`src/rtl/usart_rx.sv`:
```
`timescale 1ns/1ps
`default_nettype none
// ============================================================================
// Module      : usart_rx
// Description : Oversampling 8N1 serial receiver. Recovers frames of
//               start + DATA_BITS data (LSB first) + one stop bit from rx_pin,
//               timed by ticks derived from the rising edges of serial_clock.
//               Received words are handed to the consumer through a
//               valid/ack holding register with sticky framing and overrun
//               flags.
// Ports       : clock          - system clock, rising edge
//               reset_n        - asynchronous active-low reset
//               serial_clock   - oversample clock, one tick per rising edge
//               rx_pin         - serial line, idle high, asynchronous
//               rx_data        - last good received word
//               rx_valid       - rx_data holds an unconsumed word
//               rx_ack         - consumer takes rx_data when high with rx_valid
//               clear_errors   - clears both sticky error flags
//               framing_error  - sticky, a stop bit was sampled low
//               overrun_error  - sticky, a good word was dropped
// Revision    : 1.0 - initial release
// ============================================================================
module usart_rx #(
    parameter int DATA_BITS  = 8,
    parameter int OVERSAMPLE = 16
) (
    input  logic                 clock,
    input  logic                 reset_n,
    input  logic                 serial_clock,
    input  logic                 rx_pin,
    output logic [DATA_BITS-1:0] rx_data,
    output logic                 rx_valid,
    input  logic                 rx_ack,
    input  logic                 clear_errors,
    output logic                 framing_error,
    output logic                 overrun_error
);

    // ------------------------------------------------------------------------
    // Constants
    // ------------------------------------------------------------------------
    localparam int c_TICK_W = $clog2(OVERSAMPLE);
    localparam int c_BIT_W  = (DATA_BITS > 1) ? $clog2(DATA_BITS) : 1;

    localparam logic [c_TICK_W-1:0] c_HALF_LAST = c_TICK_W'(OVERSAMPLE / 2 - 1);
    localparam logic [c_TICK_W-1:0] c_BIT_LAST  = c_TICK_W'(OVERSAMPLE - 1);
    localparam logic [c_BIT_W-1:0]  c_DATA_LAST = c_BIT_W'(DATA_BITS - 1);

    localparam logic [2:0] c_ST_IDLE    = 3'd0;
    localparam logic [2:0] c_ST_START   = 3'd1;
    localparam logic [2:0] c_ST_DATA    = 3'd2;
    localparam logic [2:0] c_ST_STOP    = 3'd3;
    localparam logic [2:0] c_ST_RECOVER = 3'd4;

    // ------------------------------------------------------------------------
    // Synchronizers and tick generation
    // ------------------------------------------------------------------------
    logic r_rx_meta;
    logic r_rx_sync;
    logic r_sc_meta;
    logic r_sc_sync;
    logic r_sc_prev;
    logic r_tick;

    // The line flops reset high so a reset release never looks like a start
    // bit. The tick is registered, so it is high during the cycle after the
    // third clock edge following a serial_clock rise.
    always_ff @(posedge clock or negedge reset_n) begin
        if (!reset_n) begin
            r_rx_meta <= 1'b1;
            r_rx_sync <= 1'b1;
            r_sc_meta <= 1'b0;
            r_sc_sync <= 1'b0;
            r_sc_prev <= 1'b0;
            r_tick    <= 1'b0;
        end else begin
            r_rx_meta <= rx_pin;
            r_rx_sync <= r_rx_meta;
            r_sc_meta <= serial_clock;
            r_sc_sync <= r_sc_meta;
            r_sc_prev <= r_sc_sync;
            r_tick    <= r_sc_sync & ~r_sc_prev;
        end
    end

    // ------------------------------------------------------------------------
    // Receive FSM and datapath registers
    // ------------------------------------------------------------------------
    logic [2:0]           r_state;
    logic [2:0]           w_state_next;
    logic [c_TICK_W-1:0]  r_tick_cnt;
    logic [c_BIT_W-1:0]   r_bit_cnt;
    logic [DATA_BITS-1:0] r_shift;
    logic [DATA_BITS-1:0] w_shift_next;
    logic [DATA_BITS-1:0] r_data;
    logic                 r_valid;
    logic                 r_framing;
    logic                 r_overrun;

    logic w_half_reached;
    logic w_bit_end;

    logic w_cnt_clr;
    logic w_cnt_inc;
    logic w_bit_clr;
    logic w_bit_inc;
    logic w_shift_en;
    logic w_stop_good;
    logic w_stop_bad;
    logic w_overrun;

    assign w_half_reached = (r_tick_cnt == c_HALF_LAST);
    assign w_bit_end      = (r_tick_cnt == c_BIT_LAST);

    // New bits enter at the MSB end so the first (LSB) bit ends up in bit 0
    // once all DATA_BITS samples have been taken.
    generate
        if (DATA_BITS > 1) begin : g_shift_multi
            assign w_shift_next = {r_rx_sync, r_shift[DATA_BITS-1:1]};
        end else begin : g_shift_single
            assign w_shift_next = r_rx_sync;
        end
    endgenerate

    // State register
    always_ff @(posedge clock or negedge reset_n) begin
        if (!reset_n) begin
            r_state <= c_ST_IDLE;
        end else begin
            r_state <= w_state_next;
        end
    end

    // Next-state logic; the FSM only moves on tick cycles
    always_comb begin
        w_state_next = r_state;
        if (r_tick) begin
            case (r_state)
                c_ST_IDLE: begin
                    if (!r_rx_sync) begin
                        w_state_next = c_ST_START;
                    end
                end
                c_ST_START: begin
                    // A start bit that is high again at mid-bit was a glitch
                    if (w_half_reached) begin
                        w_state_next = r_rx_sync ? c_ST_IDLE : c_ST_DATA;
                    end
                end
                c_ST_DATA: begin
                    if (w_bit_end && (r_bit_cnt == c_DATA_LAST)) begin
                        w_state_next = c_ST_STOP;
                    end
                end
                c_ST_STOP: begin
                    // Re-arming at mid-stop lets back-to-back frames through;
                    // a low stop bit waits in RECOVER for the line to idle so
                    // a break is not taken as a stream of start bits.
                    if (w_bit_end) begin
                        w_state_next = r_rx_sync ? c_ST_IDLE : c_ST_RECOVER;
                    end
                end
                c_ST_RECOVER: begin
                    if (r_rx_sync) begin
                        w_state_next = c_ST_IDLE;
                    end
                end
                default: begin
                    w_state_next = c_ST_IDLE;
                end
            endcase
        end
    end

    // Output / control strobes
    always_comb begin
        w_cnt_clr   = 1'b0;
        w_cnt_inc   = 1'b0;
        w_bit_clr   = 1'b0;
        w_bit_inc   = 1'b0;
        w_shift_en  = 1'b0;
        w_stop_good = 1'b0;
        w_stop_bad  = 1'b0;
        if (r_tick) begin
            case (r_state)
                c_ST_IDLE: begin
                    w_cnt_clr = ~r_rx_sync;
                end
                c_ST_START: begin
                    if (w_half_reached) begin
                        w_cnt_clr = ~r_rx_sync;
                        w_bit_clr = ~r_rx_sync;
                    end else begin
                        w_cnt_inc = 1'b1;
                    end
                end
                c_ST_DATA: begin
                    if (w_bit_end) begin
                        w_cnt_clr  = 1'b1;
                        w_shift_en = 1'b1;
                        w_bit_inc  = 1'b1;
                    end else begin
                        w_cnt_inc = 1'b1;
                    end
                end
                c_ST_STOP: begin
                    if (w_bit_end) begin
                        w_stop_good = r_rx_sync;
                        w_stop_bad  = ~r_rx_sync;
                    end else begin
                        w_cnt_inc = 1'b1;
                    end
                end
                default: begin
                    w_cnt_clr = 1'b0;
                end
            endcase
        end
    end

    // A good frame that finds the holding register still full and not being
    // acked in the same cycle is dropped.
    assign w_overrun = w_stop_good & r_valid & ~rx_ack;

    // Counters and shift register
    always_ff @(posedge clock or negedge reset_n) begin
        if (!reset_n) begin
            r_tick_cnt <= '0;
            r_bit_cnt  <= '0;
            r_shift    <= '0;
        end else begin
            if (w_cnt_clr) begin
                r_tick_cnt <= '0;
            end else if (w_cnt_inc) begin
                r_tick_cnt <= r_tick_cnt + c_TICK_W'(1);
            end

            if (w_bit_clr) begin
                r_bit_cnt <= '0;
            end else if (w_bit_inc) begin
                r_bit_cnt <= r_bit_cnt + c_BIT_W'(1);
            end

            if (w_shift_en) begin
                r_shift <= w_shift_next;
            end
        end
    end

    // Holding register and sticky flags; set conditions win over clears
    always_ff @(posedge clock or negedge reset_n) begin
        if (!reset_n) begin
            r_data    <= '0;
            r_valid   <= 1'b0;
            r_framing <= 1'b0;
            r_overrun <= 1'b0;
        end else begin
            if (w_stop_good && !w_overrun) begin
                r_data  <= r_shift;
                r_valid <= 1'b1;
            end else if (r_valid && rx_ack) begin
                r_valid <= 1'b0;
            end

            if (w_stop_bad) begin
                r_framing <= 1'b1;
            end else if (clear_errors) begin
                r_framing <= 1'b0;
            end

            if (w_overrun) begin
                r_overrun <= 1'b1;
            end else if (clear_errors) begin
                r_overrun <= 1'b0;
            end
        end
    end

    assign rx_data       = r_data;
    assign rx_valid      = r_valid;
    assign framing_error = r_framing;
    assign overrun_error = r_overrun;

endmodule
`default_nettype wire

```
`config.mk`:
```
export PLATFORM = ihp-sg13g2
export DESIGN_NAME = usart_rx
export DESIGN_NICKNAME = d
export VERILOG_FILES = /design/src/rtl/usart_rx.sv
export SDC_FILE = /design/constraint.sdc
export NUM_CORES = 1
export LEC_CHECK = 0
export BUFFER_PORTS_ARGS = -buffer_cell sg13g2_buf_4
export CAP_MARGIN = 20
export CELL_PAD_IN_SITES_DETAIL_PLACEMENT = 0
export CELL_PAD_IN_SITES_GLOBAL_PLACEMENT = 1
export CORE_ASPECT_RATIO = 0.9
export CORE_MARGIN = 30
export CORE_UTILIZATION = 40
export DETAILED_ROUTE_END_ITERATION = 12
export GPL_ROUTABILITY_DRIVEN = 0
export HOLD_SLACK_MARGIN = 0.02
export PLACE_DENSITY = 0.76
export SETUP_SLACK_MARGIN = 0.3
export SLEW_MARGIN = 20
export SYNTH_ARGS = -nofsm -noshare
export SYNTH_HDL_FRONTEND = slang
export SYNTH_SLANG_ARGS = --single-unit
```
`constraint.sdc`:
```
create_clock -name clock -period 1 [get_ports clock]
set_input_delay 0.1 -clock clock [delete_from_list [all_inputs] [get_ports clock]]
set_output_delay 0.1 -clock clock [all_outputs]
set_load 0.05 [all_outputs]
```
Yosys cells after proc, flatten, opt, wreduce, memory -nomap -nowiden
Index checks and enable logic that the tools add are counted.
{ "totals": {"elab_cells": 81, "output_inout_bits": 11, "inputBits": 6, "regBits": 35} }
{ "op_classes": {"n_mux": 35, "reduce_logical": 12, "add_sub_neg": 2, "eq_ne": 12, "n_bitwise": 6} }
{ "ops": {"columns": ["op", "n"], "rows": [
  ["2-to-1 mux 3 bit", 8],
  ["2-to-1 mux 1 bit", 21],
  ["case mux 3 bit (5 select lines)", 1],
  ["!= test 2 bit, second input constant", 5],
  ["nonzero test 2 bit", 5],
  ["2-to-1 mux 4 bit", 2],
  ["equality test 3 x 2 -> 1 bit, second input constant", 2],
  ["equality test 3 bit, second input constant", 2],
  ["AND reduction 6 bit", 1],
  ["adder 4 x 1 -> 4 bit, second input constant", 1],
  ["equality test 4 x 3 -> 1 bit, second input constant", 1],
  ["equality test 4 bit, second input constant", 1],
  ["adder 3 x 1 -> 3 bit, second input constant", 1],
  ["bitwise AND 1 bit", 3],
  ["equality test 3 x 1 -> 1 bit, second input constant", 1],
  ["logical AND 1 bit", 3],
  ["zero test 3 bit", 1],
  ["NOT 1 bit", 3],
  ["case mux 1 bit (3 select lines)", 1],
  ["2-to-1 mux 2 bit", 1],
  ["case mux 1 bit (2 select lines)", 1],
  ["OR reduction 2 bit", 1],
  ["zero test 1 bit", 1]
]} }

Depth between registers and ports, before layout
{ "logic_depth": {"word_depth": 9, "mapped_depth": 6, "depth_no_buf": 4} }

Worst setup path after synthesis
OpenSTA, ideal clock, no wires.
{ "synth_path": {"kind": "flip-flop to flip-flop", "startpoint": "reg r_tick_cnt[1]", "endpoint": "reg r_data[0], in the netlist rx_data[0]", "slack_ns": -0.087, "path_buffers": 1, "setup_ns": 0.121, "arrival_time_ns": 0.967, "path_stages_with_launch": 6, "required_time_ns": 0.879, "synth_period_minus_slack_ns": 1.087, "cell_sequence": "dfrbpq_1 > nand3_1 > nor4_2 > nand3b_1 > buf_4 > mux2_1"} }
{ "synth_between": {"elab_chain_len": 8} }
{ "synth_rtl": {"columns": ["item", "line", "rtl"], "rows": [
  ["from (decl)", "91", "logic [c_TICK_W-1:0] r_tick_cnt;"],
  ["from (signal assigned)", "235", "r_tick_cnt <= r_tick_cnt + c_TICK_W'(1);"],
  ["equality test 4 bit (*)", "113", "assign w_bit_end = (r_tick_cnt == c_BIT_LAST);"],
  ["2-to-1 mux 1 bit (*)", "207", "if (w_bit_end) begin"],
  ["2-to-1 mux 1 bit (*)", "185", "case (r_state)"],
  ["2-to-1 mux 1 bit (*)", "184", "if (r_tick) begin"],
  ["bitwise AND 1 bit (2 in a row)", "223", "assign w_overrun = w_stop_good & r_valid & ~rx_ack;"],
  ["zero test 1 bit", "258", "if (w_stop_good && !w_overrun) begin"],
  ["logical AND 1 bit (*)", "258", null],
  ["to (signal assigned)", "259", "r_data <= r_shift;"],
  ["to (decl)", "95", "logic [DATA_BITS-1:0] r_data;"]
]} }
Every way passes the cells marked *; elsewhere a longest branch is shown, timed or not.
A chain may end at the register's enable or synchronous reset.

Worst setup path after layout
{ "layout_path": {"startpoint": "reg r_tick_cnt[2]", "endpoint": "reg r_tick_cnt[0]"} }
{ "layout_between": {"elab_chain_len": 5, "elab_cells_between_ends": 12, "cone_classes": "eq/ne: 2; mux: 9; reduce/logical: 1"} }
{ "layout_rtl": {"columns": ["item", "line"], "rows": [
  ["equality test 4 bit or equality test 4 x 3 -> 1 bit (tied branches)", "113, 112"],
  ["2-to-1 mux 1 bit, on equally long branches", "198, 190, 207"],
  ["case mux 1 bit (3 select lines) or case mux 1 bit (2 select lines) (tied branches)", "185"],
  ["2-to-1 mux 1 bit", "184"],
  ["2-to-1 mux 4 bit or nonzero test 2 bit (tied branches)", null]
]} }
Several ways; a longest one is shown, not always the timed one.

==> results.ini <==
[run_status]
outcome = complete, no violations

[worst_setup_path]
setup.worst_path.class = flip-flop to flip-flop
worst_setup_path_start_kind = flip-flop
cp_num_buf_inv = 2
slowest_delay_ps = 190
worstPathArrival_ps = 1080
cp_top_family = simple AND/OR/NAND/NOR gates
r2r_start = r_tick_cnt[2]$_DFFE_PN0P_
cp_max_fo = 4
required_ps = 1100
crit_slowest_cell = dfrbpq_2
r2r_cells = 6
reg2reg_slack_ps = 10
end_kind = flip-flop
worst_path_most_repeated_cell = buf_2
regToRegEndpoint = r_tick_cnt[0]$_DFFE_PN0P_
crit_chain = nand3_1 > buf_2 > or3_2 > o21ai_1 > buf_2 > a221oi_1

[drt]
drcViolationCount = 0
antenna_left = 0
wl_metal3_mm = 2.03
drt_pre_antenna_iters = 4
wl_per_cell_um = 24.9
finalWirelength_mm = 4.71
vias = 1146
wl_metal4_um = 90
wl_metal2_mm = 2.59
drt-vias-per-instance = 6.06
drtIter0Drc = 59

[global_routing]
grt_pass1_wl_mm = 7.34
grt_use_total_pct = 3.30
grt_pass1_vias = 1186
grt_max_degree = 9
antenna_found_initial = 0
overflow = 0

[power]
p_clk_share_pct = 20.8
vdd_drop_max_mv = 7.28
p_int_mw = 2.69
p_comb_share_pct = 17.4
p_sw_mw = 0.716
swShare_pct = 21.0
seqPwrFrac_pct = 61.8
power_density_nw_per_um2 = 964
cellLeakagePower_nw = 214
finalPower_mw = 3.40

[die]
core-area_um2 = 6570
ios = 17
tap_cells = 0
row_count = 20
die-area_um2 = 20400
dieHeight_um = 139
start_util_pct = 41.7
dieWidth_um = 147

[sta]
period_minus_slack_ps = 985
drv_fanout = 0
hold_viol = 0
slew_violations = 0
fin_skew_ps = 4.39
finalCritPeriodShare_pct = 98.5
worst_slew_pin_slew_ps = 241
fmax_mhz = 1010
slew_headroom_pct = 90.4
setup_viol = 0
rsz0062_at_grt = yes

[clock_network]
htreeDepth = 3
cts-root-buf = buf_4
cts_sinks = 35
cts_tree = done
clk_pin_slew_ps = 40
numCtsBuffers = 9
cts.path.max_buffers = 2
clk_latency_ps = 230

[finish]
nets = 190
multi_input_area_um2 = 1020
fin_util_pct = 53.8
drive_above_1_share_pct = 29.6
final_area_um2 = 3530
layout_common_cells = 29 x dfrbpq_1, 23 x buf_4, 21 x buf_1, 16 x mux2_1, 11 x inv_1
fillers = 350
ff_latch_area_um2 = 1730
diodes = 0
layout_commonest_cell = dfrbpq_1
syn_to_final_growth_pct = 28.8

[synthesis]
ys_seq_area_share_pct = 62.5
synth_area_per_cell_um2 = 21.8
yosys_warnings = 1
syn-instance-count = 126
synthesis.nets = 132
synthesis.area_um2 = 2740
synth_seq_cells = 35
synth_cell_types = 26

[place]
dp_hpwl_mm = 3.24
port_buffers = 16
placed_area_um2 = 3140

[run]
drv_cap = 0

[hold_path]
hold_path.class = input pin to async pin

[power by group through the flow]
stage | Sequential (mW) | Clock [mW] | Combinational [mW]
4_1_cts | 2.10 | 0.728 | 0.514
3_5_place_dp | 2.13 | 0 | 0.433
3_3_place_gp | 2.13 | 0 | 0.420
2_1_floorplan | 2.13 | 0 | 0.267
5_1_grt | 2.11 | 0.779 | 0.638
6_report | 2.10 | 0.708 | 0.592
[metal layers]
| metal | track usage [%] | vias to the layer above | share of wire [%] |
|---|---|---|---|
| Metal2 | 8.18 | 519 | 55 |
| Metal4 | 0 | 0 | 1.9 |
| Metal1 | - | 601 | - |
| Metal3 | 5.34 | 26 | 43 |
| Metal5 | 0 | - | 0 |
[worst register-to-register path: stages, from the launching register on]
cell	delay (ps)
dfrbpq_2	190
nand3_1	120
buf_2	130
or3_2	170
o21ai_1	50
buf_2	120
a221oi_1	80
[stage by stage]
stage | setup slack (ps) | TNS, ps | instances | hold WS (ps)
floorplan | -38.8 | -310 | 126 | 132
global placement | 10.7 | 0 | 161 | 186
detailed placement | -23.5 | -49.9 | 161 | 184
CTS | 21.6 | 0 | 187 | 71.4
global route | -52.0 | -561 | 189 | 58.6
finish | 14.8 | 0 | 189 | 77.3
[how the worst max path moves through the flow]
| stage | slack [ps] | start | cells past startpoint | to |
|---|---|---|---|---|
| after global routing | -50 | r_tick_cnt[2]$_DFFE_PN0P_ | 5 | rx_data[3]$_DFFE_PN0P_ |
| after floorplan | -40 | r_tick_cnt[1]$_DFFE_PN0P_ | 5 | rx_data[0]$_DFFE_PN0P_ |
| after detailed placement | -20 | r_state[1]$_DFFE_PN0P_ | 5 | r_tick_cnt[0]$_DFFE_PN0P_ |
| after CTS | 20 | r_state[2]$_DFFE_PN0P_ | 5 | rx_data[3]$_DFFE_PN0P_ |
| after global placement | 10 | r_state[1]$_DFFE_PN0P_ | 6 | r_state[0]$_DFFE_PN0P_ |
| final | 10 | r_tick_cnt[2]$_DFFE_PN0P_ | 6 | r_tick_cnt[0]$_DFFE_PN0P_ |
[sequential cells by signal, indices dropped and copies added, names as in the netlist]
| signal | cells |
|---|---|
| r_tick | 1 |
| rx_valid | 1 |
| rx_data | 8 |
| r_rx_meta | 1 |
| r_bit_cnt | 3 |
| r_shift | 8 |
| r_sc_meta | 1 |
| r_tick_cnt | 4 |
| r_sc_prev | 1 |
| overrun_error | 1 |
| framing_error | 1 |
| r_state | 3 |
| r_rx_sync | 1 |
| r_sc_sync | 1 |
[logic make-up (layout without fill, tap and decap cells)]
kind of cell / count (synthesis) / after routing / synth area share, %
buffers and inverters: 9 / 72 / 2.25
AO/OA/AOI/OAI: 25 / 25 / 9.59
AND/OR/NAND/NOR: 41 / 41 / 15.0
multiplexers: 16 / 16 / 10.6
flip-flops: 35 / 35 / 62.5
[cell type report]
| class | instances | area share [%] |
|---|---|---|
| sequential | 35 | 48.9 |
| multi-input combinational | 82 | 28.8 |
| timing repair buffer | 50 | 16.5 |
| clock buffer | 11 | 4.11 |
| inverter | 6 | 0.925 |
| clock inverter | 5 | 0.771 |
[timing repair]
item,4_1_cts,5_1_grt
resized for setup,11,8
setup buffers,8,2
hold buffers,2,0
endpoints found under the hold margin,2,0
endpoints found under the setup margin,29,34
pin swaps,8,11
[Yosys cell counts]
cell	instances	share of area, %
nand3b_1	1	0.46
or3_1	1	0.46
or2_1	2	0.66
inv_1	6	1.2
a22oi_1	3	1.2
and2_1	4	1.3
dfrbpq_1	35	63
buf_1	2	0.53
a21oi_1	5	1.7
nor4_1	3	1.2
nand2b_1	6	2.0
nor2b_1	2	0.66
nand3_1	1	0.33
a221oi_1	3	1.6
nand4_1	1	0.40
and3_1	3	1.4
nand2_1	7	1.9
mux2_1	16	11
nor3_1	2	0.66
a21o_1	4	1.9
o21ai_1	10	3.3
nor2_1	4	1.1
or3_2	1	0.53
nor4_2	2	1.6
nor2b_2	1	0.46
buf_4	1	0.53
No activity file was read; power rests on OpenSTA's default activity.
